==> src/rtl/regbank_arbiter.sv <==
// +--------------------------------------------------------------------------+
// | Module      : regbank_arbiter                                            |
// | Description : Two-port round-robin arbiter and access sequencer for the  |
// |               four-entry register bank. One transaction at a time walks  |
// |               IDLE -> ACCESS -> CAPTURE -> RESP and ends in a one-cycle  |
// |               completion pulse to the winning requester.                 |
// | Options     : REGARB_ERR_EN - address decode check; illegal accesses     |
// |               are not forwarded to the bank and complete with err = 1.   |
// | Revision    : 1.0 - initial release                                      |
// +--------------------------------------------------------------------------+
`timescale 1ns/1ps
`default_nettype none

module regbank_arbiter #(
    parameter int ADDR_W = 32,
    parameter int DATA_W = 32,
    parameter int A_REGA = 5,
    parameter int A_REGB = 10,
    parameter int A_REGC = 15,
    parameter int A_REGD = 20
) (
    input  logic              clk,
    input  logic              rst,
    input  logic              req0,
    input  logic              req1,
    input  logic              we0,
    input  logic              we1,
    input  logic [ADDR_W-1:0] addr0,
    input  logic [ADDR_W-1:0] addr1,
    input  logic [DATA_W-1:0] wdata0,
    input  logic [DATA_W-1:0] wdata1,
    output logic              done0,
    output logic              done1,
    output logic [DATA_W-1:0] rdata0,
    output logic [DATA_W-1:0] rdata1,
    output logic              err0,
    output logic              err1,
    output logic              busy,
    output logic              bank_wr_en,
    output logic              bank_rd_en,
    output logic [ADDR_W-1:0] bank_addr,
    output logic [DATA_W-1:0] bank_wdata,
    input  logic [DATA_W-1:0] bank_rdata
);

    typedef enum logic [1:0] {
        S_IDLE    = 2'd0,
        S_ACCESS  = 2'd1,
        S_CAPTURE = 2'd2,
        S_RESP    = 2'd3
    } state_t;

`ifdef REGARB_ERR_EN
    localparam logic c_err_en = 1'b1;
`else
    localparam logic c_err_en = 1'b0;
`endif

    localparam logic [ADDR_W-1:0] c_rega = ADDR_W'(A_REGA);
    localparam logic [ADDR_W-1:0] c_regb = ADDR_W'(A_REGB);
    localparam logic [ADDR_W-1:0] c_regc = ADDR_W'(A_REGC);
    localparam logic [ADDR_W-1:0] c_regd = ADDR_W'(A_REGD);

    state_t              r_state;
    state_t              w_state_nxt;
    logic                r_last_gnt;
    logic                r_win;
    logic                r_we;
    logic                r_err;
    logic [ADDR_W-1:0]   r_addr;
    logic [DATA_W-1:0]   r_wdata;
    logic [DATA_W-1:0]   r_rdata;

    logic                w_any_req;
    logic                w_win;
    logic                w_sel_we;
    logic [ADDR_W-1:0]   w_sel_addr;
    logic [DATA_W-1:0]   w_sel_wdata;
    logic                w_addr_known;
    logic                w_dec_err;
    logic                w_sel_err;

    // Round-robin pick: a lone requester wins outright, a tie goes to the
    // requester that did not win last time.
    assign w_any_req   = req0 | req1;
    assign w_win       = (req0 & req1) ? ~r_last_gnt : req1;
    assign w_sel_we    = w_win ? we1    : we0;
    assign w_sel_addr  = w_win ? addr1  : addr0;
    assign w_sel_wdata = w_win ? wdata1 : wdata0;

    // Decode check: unknown address, read of the write-only register or
    // write of the read-only register. Forced to 0 when the check is off.
    assign w_addr_known = (w_sel_addr == c_rega) | (w_sel_addr == c_regb) |
                          (w_sel_addr == c_regc) | (w_sel_addr == c_regd);
    assign w_dec_err    = ~w_addr_known |
                          (~w_sel_we & (w_sel_addr == c_regc)) |
                          ( w_sel_we & (w_sel_addr == c_regd));
    assign w_sel_err    = c_err_en & w_dec_err;

    // State register.
    always_ff @(posedge clk) begin
        if (rst) begin
            r_state <= S_IDLE;
        end else begin
            r_state <= w_state_nxt;
        end
    end

    // Next-state and output decode; every output is a pure function of the
    // current state and latched transaction fields.
    always_comb begin
        w_state_nxt = r_state;
        busy        = (r_state != S_IDLE);
        bank_wr_en  = 1'b0;
        bank_rd_en  = 1'b0;
        bank_addr   = '0;
        bank_wdata  = '0;
        done0       = 1'b0;
        done1       = 1'b0;
        rdata0      = '0;
        rdata1      = '0;
        err0        = 1'b0;
        err1        = 1'b0;
        if (r_state != S_IDLE) begin
            bank_addr  = r_addr;
            bank_wdata = r_wdata;
        end
        case (r_state)
            S_IDLE: begin
                if (w_any_req) begin
                    w_state_nxt = S_ACCESS;
                end
            end
            S_ACCESS: begin
                bank_wr_en  =  r_we & ~r_err;
                bank_rd_en  = ~r_we & ~r_err;
                w_state_nxt = S_CAPTURE;
            end
            S_CAPTURE: begin
                w_state_nxt = S_RESP;
            end
            S_RESP: begin
                done0       = ~r_win;
                done1       =  r_win;
                rdata0      = r_win ? '0 : r_rdata;
                rdata1      = r_win ? r_rdata : '0;
                err0        = ~r_win & r_err;
                err1        =  r_win & r_err;
                w_state_nxt = S_IDLE;
            end
            default: begin
                w_state_nxt = S_IDLE;
            end
        endcase
    end

    // Transaction latch on grant, arbitration history, and read-data capture.
    always_ff @(posedge clk) begin
        if (rst) begin
            r_last_gnt <= 1'b1;
            r_win      <= 1'b0;
            r_we       <= 1'b0;
            r_err      <= 1'b0;
            r_addr     <= '0;
            r_wdata    <= '0;
            r_rdata    <= '0;
        end else begin
            case (r_state)
                S_IDLE: begin
                    if (w_any_req) begin
                        r_last_gnt <= w_win;
                        r_win      <= w_win;
                        r_we       <= w_sel_we;
                        r_err      <= w_sel_err;
                        r_addr     <= w_sel_addr;
                        r_wdata    <= w_sel_wdata;
                    end
                end
                S_CAPTURE: begin
                    r_rdata <= (r_we | r_err) ? '0 : bank_rdata;
                end
                default: begin
                end
            endcase
        end
    end

endmodule

`default_nettype wire

==> config.mk <==
export PLATFORM = ihp-sg13g2
export DESIGN_NAME = regbank_arbiter
export DESIGN_NICKNAME = d
export VERILOG_FILES = /design/src/rtl/regbank_arbiter.sv
export SDC_FILE = /design/constraint.sdc
export NUM_CORES = 1
export LEC_CHECK = 0
export BUFFER_PORTS_ARGS = -buffer_cell sg13g2_buf_2
export CAP_MARGIN = 25
export CORE_MARGIN = 20
export CORE_UTILIZATION = 54
export DETAILED_ROUTE_END_ITERATION = 10
export PLACE_DENSITY = 0.89
export SYNTH_ARGS = -nofsm -noshare
export SYNTH_HDL_FRONTEND = slang
export SYNTH_SLANG_ARGS = --single-unit
==> constraint.sdc <==
create_clock -name clk -period 2 [get_ports clk]
set_clock_uncertainty 0.1 [all_clocks]
set_input_delay 0.6 -clock clk [delete_from_list [all_inputs] [get_ports clk]]
set_output_delay 0.6 -clock clk [all_outputs]
set_load 0.02 [all_outputs]
### Word level (Yosys, flattened, before mapping)

Index checks and enable logic that the tools add are counted.
W data, S select, Z words.

* register bits: 101
* input port bits: 166
* output and inout port bits: 135

* eq/ne operators: 4
* multiplexer cells: 17
* bitwise gates (word level): 5
* reductions and logical operators: 3

Operators with widths (number)
* $mux W32: 9
* $pmux W2 S4: 1
* $mux W1: 6
* $eq A2 B2 Y1 const B: 2
* $not A1 Y1: 3
* $eq A2 B1 Y1 const B: 1
* $logic_not A2 Y1: 1
* $mux W2: 1
* $ne A2 B2 Y1 const B: 1
* $reduce_and A2 Y1: 1
* $reduce_bool A2 Y1: 1
* $and A1 B1 Y1: 1
* $or A1 B1 Y1: 1

### Depth between registers and ports, before layout

Gate-level depths: netlist of the first run.

* word-level depth: 3
* mapped depth: 7
* mapped depth without buffers: 4

### Worst setup path after synthesis of the first run

Ideal clock, no wire load.

* kind: reg-to-output
* start: register r_state[0]
* end: output port rdata1[10]
* arrival: 764 ps
* data required time: 1300 ps
* path slack: 536 ps
* cell stages (with the launch flop): 6
* path buffers: 3
* cell sequence: dfrbpq_1 -> buf_8 -> and3_1 -> buf_1 -> buf_1 -> and2_1

* word-level cells in the longest chain between the ends: 2

Ends and longest elaborated chain
* start: declaration: line 64 `state_t r_state;`
* start signal: assignment: line 105 `r_state <= w_state_nxt;`
* $eq A2 B2 Y1: line 128 `case (r_state)`
* $mux W32: line 128
* end: declaration: line 35 `output logic [DATA_W-1:0] rdata1,`

No other way between the ends.

### Final worst setup path of the first run

* start: register r_state[0]
* end: output port rdata1[17]

Same word-level chain as after synthesis.

==> flow_summary.json, run 1 <==
{
  "clk_latency_ps": 300,
  "period_share": 0.938,
  "ys_ff_latch": 101,
  "synth_compound_area_frac": 0.247,
  "ir_worst_vdd_uv": 5730,
  "power_density_nw_per_um2": 366,
  "holdPathStages": 2,
  "start_kind": "register",
  "antenna_cells": 0,
  "r2r_start": "r_state[0]$_SDFFE_PP0P_",
  "grt_util_all_layers": 0.132,
  "max_stage_delay_ps": 240,
  "dp_hpwl_um": 27600,
  "seq_area_frac_synth": 0.436,
  "setup_viol": 0,
  "worst_r2r_path_depth": 7,
  "hold_viol_final": 0,
  "pwr-share-comb": 0.166,
  "cp_cell_sequence": "and3_2 > buf_1 > and2_1 > buf_2",
  "period_needed_ps": 1880,
  "cts_made_buffers": 17,
  "wl_per_cell_um": 27.5,
  "regArea_um2": 4950,
  "fmax_mhz": 533,
  "switchingPower_mw": 1.26,
  "portBuffers": 298,
  "start_util": 0.562,
  "antenna_found_initial": 0,
  "synth_common_cells": "a221oi_1 (130), and2_1 (130), dfrbpq_1 (101), nor2_1 (68), o21ai_1 (67)",
  "synth_top_area_frac": 0.436,
  "drv_cap": 0,
  "p_clk_frac": 0.317,
  "arrival_ps": 1180,
  "die_w_um": 185,
  "tritoncts": "done",
  "crit_type": "reg -> out",
  "holdPathEnd": "r_rdata[4]$_SDFFE_PP0P_",
  "grt_start_max_net_pins": 17,
  "cp_slowest_cell": "dfrbpq_1",
  "clock-sinks": 101,
  "ys_warn_count": 1,
  "hp-class": "reg -> reg",
  "hold_buffers": 0,
  "n_fill_cell": 863,
  "p_int_mw": 4.56,
  "wl_um": 34300,
  "multi_input_area_um2": 5120,
  "synthMuxAreaShare": 0,
  "tns_ps": 0,
  "critPathTopFamily": "simple AND/OR/NAND/NOR gates",
  "whs_ps": 209,
  "via_count": 7256,
  "rows": 37,
  "rrSetupSlack_ps": 510,
  "yosys_most_used_dff": "dfrbpq_1",
  "cp-end-kind": "primary output",
  "dr.first_iter.drc_count": 700,
  "core-area_um2": 20200,
  "grt_first_pass_wirelength_um": 51100,
  "crit_fanout": 7,
  "p_leak_nw": 388,
  "ys_types": 22,
  "nWellTaps": 0,
  "synthTopCellsByArea": "dfrbpq_1 (44%), a221oi_1 (17%), and2_1 (10%), o21ai_1 (5.4%), nor2_1 (4.3%)",
  "area_growth_pct": 40.0,
  "slew_headroom": 0.921,
  "h-tree-depth": 4,
  "die_area_um2": 34200,
  "grt_pass1_vias": 7192,
  "synth_cells": 774,
  "synth_xor_area_frac": 0,
  "drc": 0,
  "die_height_um": 185,
  "drv_slew": 0,
  "synthSimpleGateAreaFrac": 0.203,
  "synth_comb_area_leader": "compound AO/OA/AOI/OAI gates",
  "netlist_area_um2": 11400,
  "worstMarginPinSlew_ps": 198,
  "switching_share": 0.217,
  "clock-root-buffer": "buf_8",
  "antenna_left": 0,
  "syn_area_per_cell_um2": 14.7,
  "gp_congestion": 0.617,
  "violations": "max-fanout violations",
  "yosys.area.top_type": "dfrbpq_1",
  "layout-drive-gt1-share": 0.274,
  "grt-ovfl-total": 0,
  "clk_pin_slew_ps": 30,
  "power_frac_seq": 0.518,
  "drv_fanout": 1,
  "pin_count": 301,
  "r2r_end": "r_addr[15]$_SDFFE_PP0P_",
  "outcome": "finished, violations left",
  "required_ps": 1300,
  "cp.buffers_inverters": 2,
  "worstSetupStartpoint": "r_state[0]$_SDFFE_PP0P_",
  "min_from": "r_rdata[4]$_SDFFE_PP0P_",
  "viasPerCell": 5.82,
  "nets": 1403,
  "drt_pass1_iterations": 5,
  "rsz0062_at_grt": "no",
  "cts_max_path_buffers": 2
}
## worst max path at each step
stage	end	slack, ps	cells past startpoint
after global routing	rdata1[15]	20	4
after detailed placement	rdata0[0]	250	5
after global placement	rdata0[19]	280	5
after floorplan	rdata1[10]	540	5
final	rdata1[17]	120	4
after CTS	bank_wdata[18]	20	5
## metal layers
metal / share of wire / wire length (µm) / vias to the layer above / track usage
Metal2: 0.52 / 17800 / 3291 / 0.336
Metal1: - / - / 3651 / -
Metal3: 0.44 / 15000 / 305 / 0.202
Metal4: 0.043 / 1490 / 9 / 0.00437
Metal5: 0.0019 / 66 / - / 0
## sequential cells by signal, summed over array words and instances, names as in the netlist
signal / count
r_addr: 32
r_win: 1
r_rdata: 32
r_last_gnt: 1
r_wdata: 32
r_we: 1
r_state: 2
## cell families after synthesis
logic type / Yosys count
AND/OR/NAND/NOR: 274
AO/OA/AOI/OAI: 231
buffers and inverters: 166
flip-flops: 101
other: 2
## worst reg2reg max path, stage by stage (launching register included)
cell      delay [ps]
dfrbpq_1         240
nor2_2           110
buf_8            100
inv_2             90
buf_1            180
buf_1            210
a221oi_1          90
a221oi_1         200
## layout make-up
class / count / area share
Sequential cell: 101 / 0.311
Inverter: 68 / 0.0235
Tie cell: 103 / 0.0470
Multi-Input combinational cell: 505 / 0.322
Clock inverter: 11 / 0.00377
Timing Repair Buffer: 441 / 0.245
Clock buffer: 17 / 0.0471
## stage by stage
step | total power [mW] | cell area (µm²) | std cells | utilization | setup WS, ps
after global placement | 3.94 | 15000 | 1215 | 0.744 | 277
final | 5.82 | 15900 | 1246 | 0.787 | 124
after floorplan | 3.60 | 12100 | 875 | - | 536
after global routing | 6.02 | 15900 | 1246 | 0.787 | 18.5
after CTS | 5.81 | 15900 | 1243 | 0.785 | 22.6
after detailed placement | 3.97 | 15000 | 1215 | 0.744 | 251
## power groups by stage
| stage | Sequential [mW] | Combinational [mW] | Clock (mW) |
|---|---|---|---|
| floorplan | 3.02 | 0.579 | 0 |
| global placement | 3.03 | 0.912 | 0 |
| detailed placement | 3.04 | 0.931 | 0 |
| CTS | 3.01 | 0.943 | 1.86 |
| global route | 3.02 | 1.06 | 1.94 |
| finish | 3.01 | 0.964 | 1.84 |
## placed cells by master (no fill, tap or decap), drive strengths merged
cell type / instances
tielo: 2
nand3: 33
nor3: 2
nand2: 34
a221oi: 130
nor2: 69
nand3b: 1
and2: 130
buf: 458
nand2b: 3
and3: 1
o21ai: 67
inv: 79
tiehi: 101
dfrbpq: 101
a21oi: 34
nor2b: 1
## what timing repair did
action	4_1_cts	5_1_grt
endpoints found under the hold margin	0	0
setup buffers	0	3
endpoints found under the setup margin	29	57
gates resized for setup	1	1
pin swaps	0	2
Power figures use the tool's default switching activity.
==> run 2: changes to the inputs <==
Settings changed: CELL_PAD_IN_SITES_DETAIL_PLACEMENT from default to 0, CELL_PAD_IN_SITES_GLOBAL_PLACEMENT from default to 1, CORE_UTILIZATION 54 to 40.
==> run 2 against run 1 <==
Compared with the run above:
- the flow still finishes with violations (max-fanout violations)
- first-iteration DRC count fell by 46%
- design area increased by 0.16%
- wire length shrank 1.8%
- worst hold slack lost 5.1 ps
- final cell count grew 0.72%
- combinational power is 2% lower
- total power is 0.32% lower
- clock power is essentially flat
- non-clock buffer count rose by 9
- sequential power about the same
- via count is 5.5% lower
- critical endpoint is now rdata0[26]
==> flow_summary.json, run 2 (synthesized netlist as in run 1, its figures left out) <==
{
  "crit_type": "reg -> out",
  "grt_pass1_vias": 7319,
  "drc": 0,
  "drt-metal2-wl_um": 16900,
  "portBuffers": 298,
  "clk_latency_ps": 300,
  "die_height_um": 208,
  "wl_per_cell_um": 26.9,
  "via_count": 6859,
  "antenna_left": 0,
  "worstMarginPinSlew_ps": 372,
  "min_from": "r_rdata[17]$_SDFFE_PP0P_",
  "fmax_mhz": 526,
  "drt_pass1_iterations": 5,
  "rows": 43,
  "drv_cap": 0,
  "wl_um": 33700,
  "drv_slew": 0,
  "clock-sinks": 101,
  "nets": 1412,
  "pin_count": 301,
  "tritoncts": "done",
  "hp-class": "reg -> reg",
  "power_density_nw_per_um2": 364,
  "fin_ws_ps": 99.3,
  "routed-wl-metal3_um": 16200,
  "gp_congestion": 0.593,
  "start_kind": "register",
  "nWellTaps": 0,
  "worstSetupStartpoint": "r_state[0]$_SDFFE_PP0P_",
  "clock-root-buffer": "buf_8",
  "die_area_um2": 43500,
  "cp_slowest_cell": "dfrbpq_1",
  "final_common_cell": "buf_2",
  "hold_viol_final": 0,
  "viasPerCell": 5.47,
  "detailedPlace.worstSlack_ps": 190,
  "drv_fanout": 1,
  "clk_pin_slew_ps": 30,
  "stdcell_count": 1255,
  "wl_metal4_um": 611,
  "max_stage_delay_ps": 260,
  "core-area_um2": 27300,
  "critPathTopFamily": "simple AND/OR/NAND/NOR gates",
  "grt_util_all_layers": 0.102,
  "period_share": 0.950,
  "cts_made_buffers": 17,
  "antenna_cells": 0,
  "cp.buffers_inverters": 2,
  "antenna_found_initial": 0,
  "top_layer_used": "Metal5",
  "grt_first_pass_wirelength_um": 50200,
  "finish.instance_area_um2": 15900,
  "dr.first_iter.drc_count": 376,
  "h-tree-depth": 4,
  "top_regs": "r_addr: 32 flops, r_rdata: 32 flops, r_wdata: 32 flops",
  "slew_headroom": 0.852,
  "p_leak_nw": 792,
  "grt_start_max_net_pins": 17,
  "setup_viol": 0,
  "final_cell_mix": "buf_2 (312), and2_1 (130), a221oi_1 (130), buf_1 (130)",
  "cp_cell_sequence": "nand2_1 > nor2_2 > buf_1 > and2_1 > buf_2",
  "grt-ovfl-total": 0,
  "tns_ps": 0,
  "violations": "max-fanout violations",
  "period_needed_ps": 1900,
  "outcome": "finished, violations left",
  "ir_worst_vdd_uv": 3700,
  "dp.cells": 1223,
  "cts_max_path_buffers": 2,
  "dp_hpwl_um": 28200,
  "required_ps": 1300,
  "start_util": 0.416,
  "cp-end-kind": "primary output",
  "dpl_cell_area_um2": 15100,
  "crit_fanout": 7,
  "die_w_um": 208,
  "r2r_start": "r_state[0]$_SDFFE_PP0P_",
  "rsz0062_at_grt": "no",
  "p_total_mw": 5.80,
  "area_growth_pct": 40.2,
  "arrival_ps": 1200,
  "layout-drive-gt1-share": 0.273
}
[run 2: final cells by class]
class | instances | area (µm²)
flip-flops and latches | 101 | 4950
clock buffers | 17 | 749
multi-input cells | 505 | 5120
inverters | 68 | 374
tie cells | 103 | 748
clock inverters | 11 | 59.9
fillers | 1596 | 11400
repair buffers | 450 | 3930
[run 2: timing repair]
item | 4_1_cts | 5_1_grt
resized for setup | 1 | 5
hold buffers | 0 | 0
pin swaps | 1 | 2
setup endpoints to repair | 29 | 68
hold endpoints to repair | 0 | 0
setup buffers | 0 | 4
[run 2: power breakdown]
| group | internal [mW] | switching [mW] |
|---|---|---|
| clock | 1.21 | 0.628 |
| sequential | 2.97 | 0.0421 |
| combinational | 0.379 | 0.569 |
| total | 4.56 | 1.24 |
[run 2: layer usage]
metal,vias up,global-route usage
Metal1,3657,-
Metal2,3070,0.242
Metal3,130,0.174
Metal4,2,0
Metal5,-,0
[run 2: metrics by stage]
| step | hold slack [ps] | utilization |
|---|---|---|
| finish | 204 | 0.583 |
| global route | 217 | 0.583 |
| CTS | 207 | 0.582 |
| detailed placement | 198 | 0.552 |
| global placement | 192 | 0.551 |
| floorplan | 181 | - |
[run 2: worst min-delay path, stage by stage (launching register included)]
cell,delay (ps)
dfrbpq_1,180
nand2_1,40
a21oi_1,50
[run 2: final timing paths]
| path | end | slack, ps | cells after the start |
|---|---|---|---|
| hold reg to reg | r_rdata[17]$_SDFFE_PP0P_ | 200 | 2 |
| setup / recovery | rdata0[26] | 100 | 5 |
| hold / removal | r_rdata[17]$_SDFFE_PP0P_ | 200 | 2 |
| setup reg to reg | r_wdata[11]$_SDFFE_PP0P_ | 500 | 7 |
==> run 3: changes to the inputs <==
Settings changed: CORE_MARGIN 20 to default.
==> run 3 against run 2 <==
Compared with the run above:
- the flow still finishes with violations (max-fanout violations)
- design area is 0.21% lower
- critical path depth decreased by 1
- worst setup slack improved by 15 ps
- non-clock buffer count down 9
- final cell count down 0.72%
- global-route usage grew 0.062 points
- sequential share of layout area increased by 0.064 points
- fmax is 0.78% higher
- wire length down 3.7%
- critical path type unchanged
- largest power group unchanged
==> flow_summary.json, run 3 (synthesized netlist as in run 1, its figures left out) <==
{
  "cp_cell_sequence": "and3_2 > buf_1 > and2_1 > buf_2",
  "crit_fanout": 8,
  "ir_worst_vdd_uv": 5770,
  "violations": "max-fanout violations",
  "antenna_found_initial": 0,
  "grt-ovfl-total": 0,
  "whs_ps": 200,
  "finish.instance_area_um2": 15900,
  "rsz0062_at_grt": "no",
  "via_count": 6814,
  "p_total_mw": 5.79,
  "worstMarginPinSlew_ps": 218,
  "nets": 1403,
  "die_height_um": 203,
  "fin_ws_ps": 114,
  "clk_latency_ps": 300,
  "hp-class": "reg -> reg",
  "clk_pin_slew_ps": 30,
  "n_fill_cell": 1625,
  "dp_hpwl_um": 27100,
  "layout-drive-gt1-share": 0.280,
  "setup_viol": 0,
  "stdcell_count": 1246,
  "power_density_nw_per_um2": 364,
  "crit_type": "reg -> out",
  "tritoncts": "done",
  "grt_first_pass_wirelength_um": 48700,
  "start_util": 0.406,
  "gp_congestion": 0.595,
  "dp.cells": 1217,
  "hold_viol_final": 0,
  "area_growth_pct": 40.0,
  "viasPerCell": 5.47,
  "critPathTopFamily": "simple AND/OR/NAND/NOR gates",
  "top_regs": "r_addr: 32 flops, r_rdata: 32 flops, r_wdata: 32 flops",
  "dr.first_iter.drc_count": 377,
  "period_needed_ps": 1890,
  "pin_count": 301,
  "portBuffers": 298,
  "required_ps": 1300,
  "rows": 44,
  "slew_headroom": 0.913,
  "clock-sinks": 101,
  "grt_util_all_layers": 0.103,
  "start_kind": "register",
  "cts_max_path_buffers": 2,
  "tns_ps": 0,
  "nWellTaps": 0,
  "antenna_cells": 0,
  "grt_pass1_vias": 7011,
  "p_leak_nw": 837,
  "max_stage_delay_ps": 240,
  "fin_util": 0.569,
  "h-tree-depth": 4,
  "drv_fanout": 1,
  "drv_slew": 0,
  "wl_per_cell_um": 26.1,
  "final_common_cell": "buf_2",
  "drc": 0,
  "period_share": 0.943,
  "cp_slowest_cell": "dfrbpq_1",
  "die_area_um2": 41400,
  "drv_cap": 0,
  "final_cell_mix": "buf_2 (317), and2_1 (130), a221oi_1 (130)",
  "clock-root-buffer": "buf_8",
  "wl_um": 32500,
  "multi_input_area_um2": 5120,
  "die_w_um": 203,
  "outcome": "finished, violations left",
  "antenna_left": 0,
  "cts_made_buffers": 17,
  "fmax_mhz": 530,
  "drt_pass1_iterations": 5,
  "regArea_um2": 4950,
  "grt_start_max_net_pins": 17,
  "core-area_um2": 27900,
  "detailedPlace.worstSlack_ps": 228,
  "cp.buffers_inverters": 2,
  "dpl_cell_area_um2": 15000,
  "cp-end-kind": "primary output",
  "arrival_ps": 1190
}
[run 3: layout make-up]
| class | count | area share |
|---|---|---|
| multi-input combinational | 505 | 0.322 |
| sequential | 101 | 0.311 |
| clock inverter | 11 | 0.00377 |
| inverter | 68 | 0.0235 |
| tie | 103 | 0.0470 |
| timing repair buffer | 441 | 0.245 |
| clock buffer | 17 | 0.0472 |
[run 3: path summary, 6_finish.rpt]
kind / slack [ps] / startpoint / cells after the start / end
worst max-delay path: 110 / r_state[1]$_SDFFE_PP0P_ / 4 / rdata1[8]
worst min-delay path: 200 / r_rdata[21]$_SDFFE_PP0P_ / 2 / r_rdata[21]$_SDFFE_PP0P_
worst max register to register: 530 / r_state[1]$_SDFFE_PP0P_ / 7 / r_addr[8]$_SDFFE_PP0P_
worst min register to register: 200 / r_rdata[21]$_SDFFE_PP0P_ / 2 / r_rdata[21]$_SDFFE_PP0P_
[run 3: worst reg2reg max path, stage delays in order, from the launching register on]
cell      delay [ps]
dfrbpq_1         230
nor2_2           130
buf_8            120
buf_2            140
nand2b_1          90
buf_2            150
buf_1            170
a221oi_1         200
[run 3: timing repair]
item / in CTS / in global routing
hold buffers: 0 / 0
endpoints found under the setup margin: 28 / 38
resized for setup: 1 / 5
setup buffers: 0 / 1
[run 3: per-layer routing]
metal / wire [µm] / global-route usage / up-vias
Metal5: 0 / 0 / -
Metal3: 15500 / 0.174 / 169
Metal2: 16000 / 0.243 / 3010
Metal4: 912 / 0.00108 / 0
Metal1: - / - / 3635
[run 3: report_power, final]
part	internal, mW	switching (mW)
clock	1.21	0.610
combinational	0.380	0.575
sequential	2.97	0.0404
